===== src/rtl/miner_pkg.sv =====
// Shared constants for the miner register-file host bridge: opcodes, response codes,
// the park address and the bridge FSM state encoding.
package miner_pkg;

    localparam logic [7:0] OP_WR    = 8'hA5;
    localparam logic [7:0] OP_RD    = 8'hA6;
    localparam logic [7:0] OP_BURST = 8'hA7;

    localparam logic [7:0] RSP_ACK  = 8'h5A;
    localparam logic [7:0] RSP_NAK  = 8'hEE;

    // Unused address; parking here keeps nonce byte 1 (address 1) deselected.
    localparam logic [6:0] REG_PARK = 7'h7F;

    localparam logic [2:0] ST_IDLE      = 3'd0;
    localparam logic [2:0] ST_ADDR      = 3'd1;
    localparam logic [2:0] ST_LEN       = 3'd2;
    localparam logic [2:0] ST_DATA      = 3'd3;
    localparam logic [2:0] ST_WRITE     = 3'd4;
    localparam logic [2:0] ST_RD_SET    = 3'd5;
    localparam logic [2:0] ST_RD_SAMPLE = 3'd6;
    localparam logic [2:0] ST_RESP      = 3'd7;

    // Burst address step: the low 7 bits wrap, an out-of-range bit 7 stays out of range.
    function automatic logic [7:0] addr_inc(input logic [7:0] a);
        return {a[7], a[6:0] + 7'd1};
    endfunction

endpackage


===== src/rtl/bridge_timeout_ctr.sv =====
// Inter-byte idle timer for the host bridge; flags expiry on the last allowed idle cycle.
module bridge_timeout_ctr #(
    parameter int TIMEOUT_CYCLES = 100000
) (
    input  logic clk,
    input  logic reset,
    input  logic clear,
    input  logic enable,
    output logic expired
);

    localparam int W = (TIMEOUT_CYCLES > 1) ? $clog2(TIMEOUT_CYCLES) : 1;
    localparam logic [W-1:0] LAST = W'(TIMEOUT_CYCLES - 1);

    logic [W-1:0] count;

    always_ff @(posedge clk) begin
        if (reset) begin
            count <= '0;
        end else if (clear) begin
            count <= '0;
        end else if (enable) begin
            count <= count + 1'b1;
        end
    end

    assign expired = enable && !clear && (count == LAST);

endmodule


===== src/rtl/reg_host_bridge.sv =====
// Host byte-stream initiator for the miner register file: single write, read and
// burst write commands, one response byte per command.
module reg_host_bridge
    import miner_pkg::*;
#(
    parameter int TIMEOUT_CYCLES = 100000,
    parameter int NUM_REGS       = 81,
    parameter int FIRST_RW       = 5
) (
    input  logic       clk,
    input  logic       reset,
    input  logic [7:0] rx_data,
    input  logic       rx_valid,
    output logic       rx_ready,
    output logic [7:0] tx_data,
    output logic       tx_valid,
    input  logic       tx_ready,
    output logic [6:0] reg_num,
    output logic       reg_write,
    output logic [7:0] reg_wdata,
    input  logic [7:0] reg_rdata,
    output logic       busy
);

    logic [2:0] state;
    logic       is_rd;
    logic       is_burst;
    logic [7:0] addr;
    logic [7:0] len;
    logic       err;

    logic accept;
    logic tmr_clear;
    logic tmr_enable;
    logic tmr_expired;

    function automatic logic addr_exists(input logic [7:0] a);
        return a < 8'(NUM_REGS);
    endfunction

    function automatic logic addr_writable(input logic [7:0] a);
        return addr_exists(a) && (a >= 8'(FIRST_RW));
    endfunction

    assign rx_ready = (state == ST_IDLE) || (state == ST_ADDR) ||
                      (state == ST_LEN)  || (state == ST_DATA);
    assign accept   = rx_valid && rx_ready;
    assign tx_valid = (state == ST_RESP);
    assign busy     = (state != ST_IDLE);

    assign tmr_clear  = accept || (state == ST_IDLE) || (state == ST_RESP);
    assign tmr_enable = (state == ST_ADDR) || (state == ST_LEN) || (state == ST_DATA);

    bridge_timeout_ctr #(
        .TIMEOUT_CYCLES(TIMEOUT_CYCLES)
    ) u_timeout (
        .clk    (clk),
        .reset  (reset),
        .clear  (tmr_clear),
        .enable (tmr_enable),
        .expired(tmr_expired)
    );

    always_ff @(posedge clk) begin
        if (reset) begin
            state     <= ST_IDLE;
            is_rd     <= 1'b0;
            is_burst  <= 1'b0;
            addr      <= '0;
            len       <= '0;
            err       <= 1'b0;
            tx_data   <= '0;
            reg_num   <= REG_PARK;
            reg_write <= 1'b0;
            reg_wdata <= '0;
        end else begin
            // NOTE: default-low here makes reg_write a single-cycle strobe without extra state.
            reg_write <= 1'b0;
            case (state)
                ST_IDLE: begin
                    if (accept) begin
                        err      <= 1'b0;
                        is_rd    <= (rx_data == OP_RD);
                        is_burst <= (rx_data == OP_BURST);
                        if (rx_data == OP_WR || rx_data == OP_RD || rx_data == OP_BURST) begin
                            state <= ST_ADDR;
                        end else begin
                            tx_data <= RSP_NAK;
                            state   <= ST_RESP;
                        end
                    end
                end
                ST_ADDR: begin
                    if (accept) begin
                        addr <= rx_data;
                        if (is_rd) begin
                            reg_num <= rx_data[6:0];
                            state   <= ST_RD_SET;
                        end else if (is_burst) begin
                            state <= ST_LEN;
                        end else begin
                            state <= ST_DATA;
                        end
                    end else if (tmr_expired) begin
                        state <= ST_IDLE;
                    end
                end
                ST_LEN: begin
                    if (accept) begin
                        len <= rx_data;
                        if (rx_data == 8'd0) begin
                            tx_data <= RSP_ACK;
                            state   <= ST_RESP;
                        end else begin
                            state <= ST_DATA;
                        end
                    end else if (tmr_expired) begin
                        state <= ST_IDLE;
                    end
                end
                ST_DATA: begin
                    // Strobe outputs are registered here so they are valid during WRITE.
                    if (accept) begin
                        if (addr_writable(addr)) begin
                            reg_num   <= addr[6:0];
                            reg_wdata <= rx_data;
                            reg_write <= 1'b1;
                        end else begin
                            err <= 1'b1;
                        end
                        state <= ST_WRITE;
                    end else if (tmr_expired) begin
                        state <= ST_IDLE;
                    end
                end
                ST_WRITE: begin
                    reg_num <= REG_PARK;
                    if (is_burst && len != 8'd1) begin
                        len   <= len - 8'd1;
                        addr  <= addr_inc(addr);
                        state <= ST_DATA;
                    end else begin
                        tx_data <= err ? RSP_NAK : RSP_ACK;
                        state   <= ST_RESP;
                    end
                end
                ST_RD_SET: begin
                    state <= ST_RD_SAMPLE;
                end
                ST_RD_SAMPLE: begin
                    tx_data <= addr_exists(addr) ? reg_rdata : 8'h00;
                    reg_num <= REG_PARK;
                    state   <= ST_RESP;
                end
                ST_RESP: begin
                    if (tx_ready) begin
                        state <= ST_IDLE;
                    end
                end
                default: begin
                    state <= ST_IDLE;
                end
            endcase
        end
    end

endmodule


===== config.mk =====
export PLATFORM = asap7
export DESIGN_NAME = reg_host_bridge
export DESIGN_NICKNAME = d
export VERILOG_FILES = /design/src/rtl/miner_pkg.sv /design/src/rtl/bridge_timeout_ctr.sv /design/src/rtl/reg_host_bridge.sv
export SDC_FILE = /design/constraint.sdc
export NUM_CORES = 1
export LEC_CHECK = 0
export BUFFER_PORTS_ARGS = -buffer_cell BUFx4_ASAP7_75t_R
export CAP_MARGIN = 5
export CELL_PAD_IN_SITES_DETAIL_PLACEMENT = 1
export CELL_PAD_IN_SITES_GLOBAL_PLACEMENT = 1
export CORE_UTILIZATION = 44
export CORNER = TC
export DETAILED_ROUTE_END_ITERATION = 8
export PLACE_DENSITY_LB_ADDON = 0.1
export SYNTH_ARGS = -nofsm -noshare
export SYNTH_HDL_FRONTEND = slang
export SYNTH_SLANG_ARGS = --single-unit
export TNS_END_PERCENT = 100

===== constraint.sdc =====
# times in ps, capacitances in fF
create_clock -name clk -period 318 [get_ports clk]
set_input_delay 31.8 -clock clk [delete_from_list [all_inputs] [get_ports clk]]
set_output_delay 31.8 -clock clk [all_outputs]
set_load 1 [all_outputs]

; After elaboration in Yosys (flattened, before gate mapping)
; Cells that the tools add are included.
[classes]
addsub = 3
multipliers = 0
div_mod_pow = 0
magnitude_cmp = 2
eq_ne = 24
shift = 0
n_mux = 35
bitwise_logic = 3
reduce_logical = 35
[op_table]
columns = cell, count
row1 = 8-bit two-way mux, 9
row2 = 7-bit two-way mux, 5
row3 = 8-bit case mux with 2 select lines, 2
row4 = 8-bit case mux with 4 select lines, 1
row5 = 3-bit two-way mux, 10
row6 = 8-bit equality test (second input constant), 3
row7 = 3-bit case mux with 8 select lines, 1
row8 = 7-bit case mux with 3 select lines, 1
row9 = 2-bit != test (second input constant), 9
row10 = 17-bit by 1-bit adder with 17-bit output (second input constant), 1
row11 = 17-bit equality test (second input constant), 1
row12 = 3-bit equality test (second input constant), 4
row13 = 3-bit AND reduction, 4
row14 = 1-bit logical OR, 9
row15 = 8-bit by 3-bit >= comparator with 1-bit output (second input constant), 1
row16 = 8-bit logical NOT, 1
row17 = 8-bit by 7-bit < comparator with 1-bit output (second input constant), 1
row18 = 8-bit by 1-bit != test with 1-bit output (second input constant), 1
row19 = 8-bit by 1-bit subtractor with 8-bit output (second input constant), 1
row20 = 7-bit by 1-bit adder with 7-bit output (second input constant), 1
row21 = 3-bit by 2-bit equality test with 1-bit output (second input constant), 2
row22 = 2-bit by 1-bit != test with 1-bit output (second input constant), 3
row23 = 6-bit AND reduction, 1
row24 = 2-bit nonzero test, 3
row25 = other kinds (14), 27
[word_totals]
reg_bits = 63
latch_bits = 0
ram_bits = 0
mem_bits_ro = 0
inputBits = 20
output_inout_bits = 27
wordCells = 114
mem_count = 0

; Depth between registers and ports, before layout
; Gate-level depths: netlist (run 1).
[logic_depth]
ltp_word = 13
ltp_mapped = 8
depth_no_buf = 6

; Cells and area by module
; A second synthesis (run 1) with hierarchy kept.
[hier_totals]
cells_unflattened = 464
hier_area_um2 = 55.433
[modules_own_cells]
columns = mod, instances, cells_per_inst, area_each_um2, seq_area_each_um2
row1 = reg_host_bridge, 1, 365, 42.428, 13.414
row2 = bridge_timeout_ctr, 1, 99, 13.005, 4.957

; Worst setup path before layout (run 1)
; No wires, ideal clock.
[synth_timing]
path_kind = register -> register
from = register u_timeout.count[5]
to = register u_timeout.count[16]
setup_ps = 20.3
t_arrival_ps = 277.9
t_required_ps = 297.7
path_slack_ps = 19.8
stages_incl_launch_ff = 6
n_path_buf = 0
period_less_slack_ps = 298.2
path_cell_list = DFFHQNx1 OR4x1 OR4x1 OR5x1 OAI21x1 AND3x2
[synth_between]
elab_chain_cells = 1
[synth_rtl]
columns = item, line_no
row1 = start: declaration, bridge_timeout_ctr.sv:15  ; logic [W-1:0] count;
row2 = start signal: assignment, bridge_timeout_ctr.sv:23  ; count <= count + 1'b1;
row3 = 17-bit by 1-bit adder with 17-bit output, bridge_timeout_ctr.sv:23
; No other way between the ends.
; A chain may end at the register's enable or synchronous reset.

; Worst setup path in the final report (run 1)
[layout_timing]
from = register state[1]
to = register len[7]
[layout_between]
elab_chain_cells = 7
word_cells_on_any_way = 14
classes_between = eq/ne: 6 / mux: 1 / reduce/logical: 7
[layout_rtl]
columns = item, line_no
row1 = start: declaration, reg_host_bridge.sv:25  ; logic [2:0] state;
row2 = start signal: assignment, reg_host_bridge.sv:66  ; state <= ST_IDLE;
row3 = start signal: assignment, reg_host_bridge.sv:86  ; state <= ST_ADDR;
row4 = start signal: assignment, reg_host_bridge.sv:89  ; state <= ST_RESP;
row5 = 3-bit by 1-bit equality test with 1-bit output / 3-bit logical NOT (equally long branches), reg_host_bridge.sv:45  ; assign rx_ready = (state == ST_IDLE) || (state == ST_ADDR) ||
row6 = 1-bit logical OR (2 in series), reg_host_bridge.sv:45
row7 = 1-bit logical OR, reg_host_bridge.sv:46  ; (state == ST_LEN) || (state == ST_DATA);
row8 = 1-bit logical AND, reg_host_bridge.sv:47  ; assign accept = rx_valid && rx_ready;
row9 = 2-bit != test (no source line), --
row10 = 3-bit AND reduction (no source line), --
row11 = end signal: assignment, reg_host_bridge.sv:110  ; len <= rx_data;
row12 = end signal: assignment, reg_host_bridge.sv:139  ; len <= len - 8'd1;
row13 = end: declaration, reg_host_bridge.sv:29  ; logic [7:0] len;
; Parallel ways exist; a longest one is shown, timed or not.

==> results of run 1 <==
## report_power, final
part	leakage, nW	internal [W]	switching (W)	total [W]
Sequential	13.9	0.000293	0.0000272	0.000320
Clock	1.94	0.0000838	0.0000856	0.000169
Combinational	41.9	0.000195	0.000234	0.000429
Total	57.7	0.000572	0.000347	0.000918
## repair_timing
action,4_1_cts,5_1_grt
resized for setup,0,1
setup buffers,0,1
endpoints found under the setup margin,0,2
hold buffers,1,0
hold endpoints to repair,1,0
## cells in the mapped netlist (all sizes together)
cell	count	area share, %
OR3	24	4.0
XOR2	4	1.2
AOI21	21	4.6
XNOR2	1	0.30
NAND2	52	8.6
AND3	22	3.7
AND4	15	2.9
AO221	2	0.55
DFFHQN	63	35
OA211	17	3.7
BUF	26	3.9
AOI211	1	0.33
NOR3	2	0.61
AND5	2	0.44
NAND3	1	0.30
NOR2	11	1.8
OAI22	1	0.28
INV	45	3.7
OA21	16	3.1
AND2	18	3.1
AO32	1	0.22
AOI221	9	3.5
AO21	41	6.8
OAI21	16	3.5
OR2	5	0.83
OR5	5	1.1
OR4	11	2.1
## layout by cell type, fill, tap and decap left out, types with 17 or more instances in the layout
cell type,netlist,layout
DFFHQNx1,63,63
BUFx4,0,55
NAND2x1,52,51
INVx1,44,44
AO21x1,41,41
OR3x1,24,24
AOI21x1,21,21
AND3x1,20,20
OA211x2,17,17
AND2x2,17,17
BUFx3,7,17
## cells by family after synthesis
kind of cell | after synthesis | synth area share (%)
compound gates | 125 | 26.6
simple gates | 168 | 29.5
flops | 63 | 34.7
xor+xnor | 5 | 1.52
buf+inv | 71 | 7.66
## how the worst min path moves through the flow
stage                       to  cells past startpoint  slack, ps
floorplan           tx_data[0]                      2         41
global placement    tx_data[1]                      1         62
detailed placement  tx_data[1]                      1         62
CTS                 tx_data[2]                      3          4
global route        tx_data[6]                      3          2
finish              tx_data[6]                      3          5
## stage by stage
step | utilization [%] | total power [W] | area, sq um | hold WS (ps)
finish | 52.3 | 0.000918 | 61.6 | 4.51
global route | 52.3 | 0.000955 | 61.6 | 2.43
CTS | 52.1 | 0.000920 | 61.4 | 3.88
detailed placement | 50.6 | 0.000757 | 59.6 | 62.3
global placement | 50.6 | 0.000753 | 59.6 | 61.6
floorplan | - | 0.000665 | 52.9 | 41.1
## registers in the layout, summed over array words and instances, names as in the netlist
register         count
reg_write            1
err                  1
is_rd                1
is_burst             1
reg_num              7
reg_wdata            8
len                  8
u_timeout.count     17
state                3
tx_data              8
addr                 8
## area by class of cell
class                   count  area (sq um)
inverters                  45          1.98
repair buffers             67          6.69
fillers                   830          56.2
well taps                  80          2.33
clock buffers              14          1.50
clock inverters             2         0.146
flip-flops and latches     63          18.4
multi-input cells         298          30.5
## per-layer routing
| layer | global-route usage, % | wire length (um) |
|---|---|---|
| M2 | 20.0 | 480 |
| M3 | 17.8 | 552 |
| M4 | 2.35 | 75 |
| M5 | 2.47 | 32 |
| M6 | 0 | 0 |
| M7 | 0 | 0 |
## worst min-delay path: cells and delay by family
kind	cells	cell delay, ps
and+or+nand+nor	1	13
buffers and inverters	1	22
AOI/OAI and AO/OA	1	13
==> results.sh, run 1 <==
export IMPL_synth_area_per_cell_sq_um=0.122
export IMPL_ios=47
export IMPL_rsz0062_at_grt="no"
export IMPL_synth_fp_nets=452
export IMPL_peakVddDrop_mv=5.19
export IMPL_die_w_um=13.0
export IMPL_drive_gt1_share_pct=30.3
export IMPL_gp_congestion=0.554
export IMPL_vias_per_cell=6.97
export IMPL_p_leak_nw=57.7
export IMPL_synth_distinct_cells=32
export IMPL_crit_arrival_ps=355
export IMPL_r2r_start="state[1]"
export IMPL_cp_top_family="simple AND/OR/NAND/NOR gates"
export IMPL_clockRootBuffer="BUFx4"
export IMPL_yosysWarnings=1
export IMPL_cp_slowest_stage_delay_ps=59
export IMPL_min_path_type="input port to register"
export IMPL_synthCells=432
export IMPL_nets=504
export IMPL_port_buffers=46
export IMPL_cts_sinks=63
export IMPL_netlist_area_sq_um=52.9
export IMPL_cp_cell_sequence="BUFx3, NAND2x1, OR3x1, OAI21x1, BUFx6f, AO21x1, AND4x1"
export IMPL_first_pass_iters=4
export IMPL_wl_per_cell_um=2.01
export IMPL_finalHoldViolations=0
export IMPL_path_class="register to register"
export IMPL_grt_pass1_vias=3942
export IMPL_cts_tree="done"
export IMPL_power_density_nw_per_um2=14900
export IMPL_start_util_pct=44.9
export IMPL_cts_max_level=3
export IMPL_critPathBufInv=2
export IMPL_setup_slack_ps=12.0
export IMPL_syn_to_final_growth_pct=16.4
export IMPL_setup_viol=0
export IMPL_slew_violations=0
export IMPL_fin_tns_setup_ps=0
export IMPL_grt_overflow=0
export IMPL_hpwl_um=847
export IMPL_core_sq_um=118
export IMPL_max_cap_viol_count=0
export IMPL_drcViolationCount=0
export IMPL_critical_path_startpoint_type="register"
export IMPL_r2r_cells=7
export IMPL_critPathRequiredTime_ps=367
export IMPL_ys_seq_area_share_pct=34.7
export IMPL_drt_iter0_markers=76
export IMPL_routed_via_count=3965
export IMPL_rows=40
export IMPL_grt_pass1_wl_mm=1.90
export IMPL_fmax_mhz=3270
export IMPL_rr_endpoint="len[7]"
export IMPL_cpMaxStageDelayCell="DFFHQNx1"
export IMPL_final_setup_skew_ps=4.40
export IMPL_fin_crit_ps=306
export IMPL_crit_cells=7
export IMPL_pre_cts_slack_ps=11.3
export IMPL_grt_max_degree=29
export IMPL_finalNonFillerCells=569
export IMPL_clk_pin_slew_worst_paths_ps=22
export IMPL_cts_buffer_depth=2
export IMPL_grt_usage_pct=8.74
export IMPL_routed_wl_mm=1.14
export IMPL_die_height_um=13.0
export IMPL_status="finished, final reports clean"
export IMPL_crit_start="state[1]"
export IMPL_tightest_slew_ps=126
export IMPL_diodes=0
export IMPL_crit_fanout=20
export IMPL_fin_crit_sh_pct=96.2
export IMPL_insertion_delay_ps=62
export IMPL_dieArea_sq_um=168
export IMPL_worst_setup_path_end_kind="register"
export IMPL_cts_made_buffers=9
export IMPL_synth_seq_cells=63
export IMPL_maxSlewHeadroom_pct=60.8
export IMPL_dp_cells=551
export IMPL_min_from="reg_rdata[6]"
export IMPL_ant_nets=0
export IMPL_r2r_slack_ps=12
export IMPL_cp_endpoint="len[7]"
Power figures use the tool's default switching activity.
==> inputs of run 2 (changes only) <==
ABC_AREA = 1   (was unset)
==> results.sh, run 2 <==
export IMPL_slew_violations=0
export IMPL_layout_common_cells="INVx1 (80), NAND2x1 (65), DFFHQNx1 (63)"
export IMPL_cts_tree="done"
export IMPL_netlist_area_leader_share_pct=30.3
export IMPL_grt_pass1_vias=4248
export IMPL_wl_m2_um=558
export IMPL_largest_reg_flops=17
export IMPL_tightest_slew_ps=105
export IMPL_max_cap_viol_count=0
export IMPL_path_class="register to primary output"
export IMPL_cts_sinks=63
export IMPL_regMostFlops="u_timeout.count"
export IMPL_wl_m3_um=591
export IMPL_power_total_w=0.00119
export IMPL_cts_buffer_depth=2
export IMPL_cts_max_level=3
export IMPL_synth_area_per_cell_sq_um=0.118
export IMPL_synth_most_common_cell="INVx1"
export IMPL_synth_fp_nets=532
export IMPL_ys_dominant_reg_cell="DFFHQNx1"
export IMPL_p_switching_w=0.000507
export IMPL_hpwl_mm=1.02
export IMPL_wl_per_cell_um=1.87
export IMPL_netlist_area_sq_um=60.6
export IMPL_cts_made_buffers=9
export IMPL_worst_setup_path_end_kind="primary output"
export IMPL_fin_tns_setup_ps=0
export IMPL_critPathRequiredTime_ps=286
export IMPL_gp_congestion=0.559
export IMPL_finalHoldViolations=0
export IMPL_rows=43
export IMPL_synth_area_leaders="DFFHQNx1 (30%), AOI21x1 (10%), NAND2x1 (9.4%), OAI21x1 (6.5%), NOR2x1 (5.9%)"
export IMPL_swShare_pct=42.7
export IMPL_die_w_um=13.7
export IMPL_fin_crit_ps=298
export IMPL_diodes=0
export IMPL_start_util_pct=44.7
export IMPL_ios=47
export IMPL_clockRootBuffer="BUFx4"
export IMPL_grt_max_degree=24
export IMPL_grt_overflow=0
export IMPL_grt_pass1_wl_mm=2.07
export IMPL_synth_seq_cells=63
export IMPL_m4_length_um=65
export IMPL_vias_per_cell=6.40
export IMPL_internal_power_w=0.000680
export IMPL_first_pass_iters=2
export IMPL_synth_commonest_cells="INVx1 (80), NAND2x1 (65), DFFHQNx1 (63), AOI21x1 (53), NOR2x1 (41)"
export IMPL_crit_fanout=6
export IMPL_final_setup_skew_ps=4.34
export IMPL_setup_viol=0
export IMPL_clk_pin_slew_worst_paths_ps=22
export IMPL_final_common_cell="INVx1"
export IMPL_core_sq_um=135
export IMPL_power_density_nw_per_um2=16900
export IMPL_status="finished, final reports clean"
export IMPL_maxSlewHeadroom_pct=67.2
export IMPL_routed_wl_mm=1.25
export IMPL_power_frac_clock_pct=16.6
export IMPL_ys_seq_area_share_pct=30.3
export IMPL_syn_to_final_growth_pct=15.9
export IMPL_synthCells=512
export IMPL_nets=595
export IMPL_grt_usage_pct=8.51
export IMPL_drt_iter0_markers=51
export IMPL_port_buffers=46
export IMPL_drcViolationCount=0
export IMPL_p_leak_nw=62.0
export IMPL_fmax_mhz=3350
export IMPL_yosysWarnings=1
export IMPL_rsz0062_at_grt="no"
export IMPL_fin_crit_sh_pct=93.8
export IMPL_crit_arrival_ps=267
export IMPL_die_height_um=13.7
export IMPL_min_path_type="input port to register"
export IMPL_ys_async_sr_fraction_pct=0
export IMPL_seqPwrFrac_pct=29.5
export IMPL_dieArea_sq_um=189
export IMPL_pwr_share_comb_pct=54.0
export IMPL_peakVddDrop_mv=5.59
export IMPL_yosys_area_top_type="DFFHQNx1"
export IMPL_insertion_delay_ps=63
export IMPL_drive_gt1_share_pct=27.5
export IMPL_ctsResizeCount=0
export IMPL_critical_path_startpoint_type="register"
export IMPL_fillers=991
export IMPL_routed_via_count=4259
export IMPL_ant_nets=0
export IMPL_synth_distinct_cells=33
-- run 2: cell types whose count changed in the layout (fill, tap and decap cells not counted), moves of 9 or more --
| cell | delta |
|---|---|
| OAI21x1 | +18 |
| INVx1 | +36 |
| NAND2x2 | +12 |
| NAND2x1 | +14 |
| OR3x1 | -11 |
| OA211x2 | -13 |
| OR4x1 | -10 |
| AOI21x1 | +32 |
| NOR2x1 | +30 |
| NAND3x1 | +9 |
| AO21x1 | -18 |
-- run 2: layer usage --
| layer | vias to the layer above | part of all wire [%] | track usage (%) |
|---|---|---|---|
| M5 | 0 | 2.4 | 2.45 |
| M7 | - | 0 | 0 |
| M2 | 2314 | 45 | 20.3 |
| M4 | 35 | 5.2 | 2.43 |
| M6 | 0 | 0 | 0 |
| M1 | 1782 | - | - |
| M3 | 128 | 47 | 16.3 |
-- run 2: cells by family (layout without fill, tap and decap cells) --
logic type	after synthesis	in the layout	share of synthesized area [%]
AND/OR/NAND/NOR	197	197	31.9
AO/OA/AOI/OAI	144	144	27.1
buffers and inverters	102	169	9.12
flip-flops	63	63	30.3
XOR/XNOR	6	6	1.59
-- run 2: power by group through the flow --
stage / clock network [W] / logic [W] / registers [W]
after floorplan: 0 / 0.000545 / 0.000351
after global placement: 0 / 0.000637 / 0.000360
after detailed placement: 0 / 0.000643 / 0.000361
after CTS: 0.000200 / 0.000645 / 0.000350
after global routing: 0.000208 / 0.000674 / 0.000353
final: 0.000197 / 0.000640 / 0.000350
-- run 2: cell type report --
type                    count  area, sq um  area share [%]
multi-input cells         347         36.7            52.3
clock inverters             1       0.0729           0.104
well taps                  86         2.51            3.57
repair buffers             69         6.81            9.70
inverters                  85         3.89            5.55
flip-flops and latches     63         18.4            26.2
clock buffers              14         1.87            2.66
-- run 2: worst paths after layout --
check | slack [ps] | to | cells after the start | startpoint
worst max-delay path | 20 | busy | 4 | state[0]
worst min-delay path | 5 | state[2] | 2 | reset
worst max register to register | 24 | tx_data[4] | 7 | state[0]
worst min register to register | 53 | tx_data[3] | 1 | tx_data[3]
-- run 2: worst max-delay path, cell delays in order (launching register included) --
cell	delay [ps]
DFFHQNx1	86
NAND2x2	41
NOR2x1	28
INVx2	20
BUFx4	28
-- run 2: timing repair --
action / in CTS / in global routing
hold buffers: 0 / 1
setup buffers: 0 / 0
endpoints found under the hold margin: 0 / 1
-- run 2: stage by stage --
step | util [%] | setup slack [ps] | hold slack, ps | instances | instance area, sq um
after floorplan | - | 46.7 | 38.6 | 512 | 60.6
after global placement | 50.4 | 30.1 | 53.1 | 649 | 68.2
after detailed placement | 50.4 | 25.7 | 53.1 | 649 | 68.2
after CTS | 51.8 | 18.3 | 1.69 | 664 | 70.1
after global routing | 51.8 | 8.11 | 2.15 | 665 | 70.2
final | 51.8 | 19.6 | 5.46 | 665 | 70.2
==> inputs of run 3 (changes only) <==
CELL_PAD_IN_SITES_DETAIL_PLACEMENT = unset   (was 1)
CELL_PAD_IN_SITES_GLOBAL_PLACEMENT = unset   (was 1)
CORE_MARGIN = 0.75   (was unset)
CORE_UTILIZATION = 50   (was 44)
PLACE_DENSITY = 0.71   (was unset)
PLACE_DENSITY_LB_ADDON = unset   (was 0.1)
==> results.sh, run 3 (synthesized netlist as in run 2, its figures left out) <==
export IMPL_core_sq_um=118
export IMPL_grt_usage_pct=9.40
export IMPL_r2r_slack_ps=28
export IMPL_grt_max_degree=23
export IMPL_grt_pass1_vias=3992
export IMPL_rr_endpoint="reg_num[0]"
export IMPL_min_from="rx_valid"
export IMPL_setup_viol=0
export IMPL_largest_reg_flops=17
export IMPL_fin_crit_sh_pct=91.5
export IMPL_hold_end="reg_write"
export IMPL_r2r_cells=9
export IMPL_rsz0062_at_grt="no"
export IMPL_insertion_delay_ps=62
export IMPL_pre_cts_slack_ps=31.6
export IMPL_fin_crit_ps=291
export IMPL_cts_setup_buffers=0
export IMPL_cts_buffer_depth=2
export IMPL_cts_tree="done"
export IMPL_final_seq_area_sq_um=18.4
export IMPL_clockRootBuffer="BUFx4"
export IMPL_routed_wl_mm=1.12
export IMPL_slew_violations=0
export IMPL_cts_hold_buf=0
export IMPL_critPathRequiredTime_ps=286
export IMPL_dieArea_sq_um=156
export IMPL_finalNonFillerCells=655
export IMPL_crit_arrival_ps=259
export IMPL_critical_path_startpoint_type="register"
export IMPL_port_buffers=46
export IMPL_ant_nets=0
export IMPL_layout_common_cells="INVx1 (80), NAND2x1 (65), DFFHQNx1 (63)"
export IMPL_fillers=643
export IMPL_crit_fanout=10
export IMPL_ios=47
export IMPL_min_path_type="input port to register"
export IMPL_multi_input_area_sq_um=36.7
export IMPL_final_setup_skew_ps=3.49
export IMPL_drive_gt1_share_pct=27.0
export IMPL_power_density_nw_per_um2=16600
export IMPL_tightest_slew_ps=91.0
export IMPL_clk_pin_slew_worst_paths_ps=20
export IMPL_cts_max_level=3
export IMPL_fin_hold_ws_ps=5.21
export IMPL_rows=40
export IMPL_max_cap_viol_count=0
export IMPL_path_class="register to primary output"
export IMPL_routed_via_count=4270
export IMPL_final_common_cell="INVx1"
export IMPL_vias_per_cell=6.52
export IMPL_hpwl_um=895
export IMPL_maxSlewHeadroom_pct=71.5
export IMPL_finalHoldViolations=0
export IMPL_syn_to_final_growth_pct=14.3
export IMPL_setup_slack_ps=27.1
export IMPL_ctsResizeCount=0
export IMPL_p_leak_nw=60.6
export IMPL_wl_per_cell_um=1.70
export IMPL_die_height_um=12.5
export IMPL_grt_pass1_wl_mm=1.86
export IMPL_gp_congestion=0.592
export IMPL_cts_sinks=63
export IMPL_start_util_pct=51.2
export IMPL_regMostFlops="u_timeout.count"
export IMPL_first_pass_iters=3
export IMPL_die_w_um=12.5
export IMPL_cts_made_buffers=9
export IMPL_whs_path_depth=2
export IMPL_r2r_start="addr[1]"
export IMPL_dp_cells=640
export IMPL_status="finished, final reports clean"
export IMPL_grt_overflow=0
export IMPL_drt_iter0_markers=90
export IMPL_worst_setup_path_end_kind="primary output"
export IMPL_fin_tns_setup_ps=0
export IMPL_drcViolationCount=0
export IMPL_diodes=0
export IMPL_fmax_mhz=3440
export IMPL_nets=591
export IMPL_peakVddDrop_mv=8.07
## run 3: cell count changes in the layout (fill, tap and decap cells not counted), sizes merged
cell	previous run	this run
BUF	83	78
INV	86	87
## run 3: final cells by class
type	instances	area share [%]
multi-input combinational	347	53.0
sequential	63	26.5
timing repair buffer	65	9.18
inverter	85	5.62
tap	80	3.37
clock buffer	13	2.13
clock inverter	2	0.211
## run 3: through the flow
| stage | area [sq um] | power [W] | util [%] |
|---|---|---|---|
| final | 69.3 | 0.00115 | 58.5 |
| after global routing | 69.3 | 0.00119 | 58.5 |
| after CTS | 69.3 | 0.00115 | 58.5 |
| after detailed placement | 67.6 | 0.000990 | 57.1 |
| after global placement | 67.6 | 0.000984 | 57.1 |
| after floorplan | 60.6 | 0.000896 | - |
## run 3: power by group
part	leakage, nW	switching, W	internal [W]	total, W
clock network	1.94	0.0000849	0.0000834	0.000168
logic	44.7	0.000387	0.000249	0.000636
registers	13.9	0.0000282	0.000314	0.000342
## run 3: how the worst max path moves through the flow
stage,startpoint,endpoint,cells after the start
after detailed placement,addr[1],reg_num[6],8
after floorplan,state[2],u_timeout.count[9],9
after global routing,state[2],busy,5
after CTS,state[2],busy,5
after global placement,addr[1],reg_num[5],8
final,state[2],busy,5
## run 3: worst max-delay path, cell delays in order, from the launching register on
cell      delay, ps
DFFHQNx1         73
INVx2            17
BUFx3            32
NOR2x1           27
INVx2            19
BUFx4            28
## run 3: layer usage
metal	global-route usage (%)	vias up	wire length [um]
M7	0	-	0
M6	0	0	0
M5	3.69	0	40
M4	2.42	37	78
M3	17.8	164	521
M2	22.2	2295	475
M1	-	1774	-
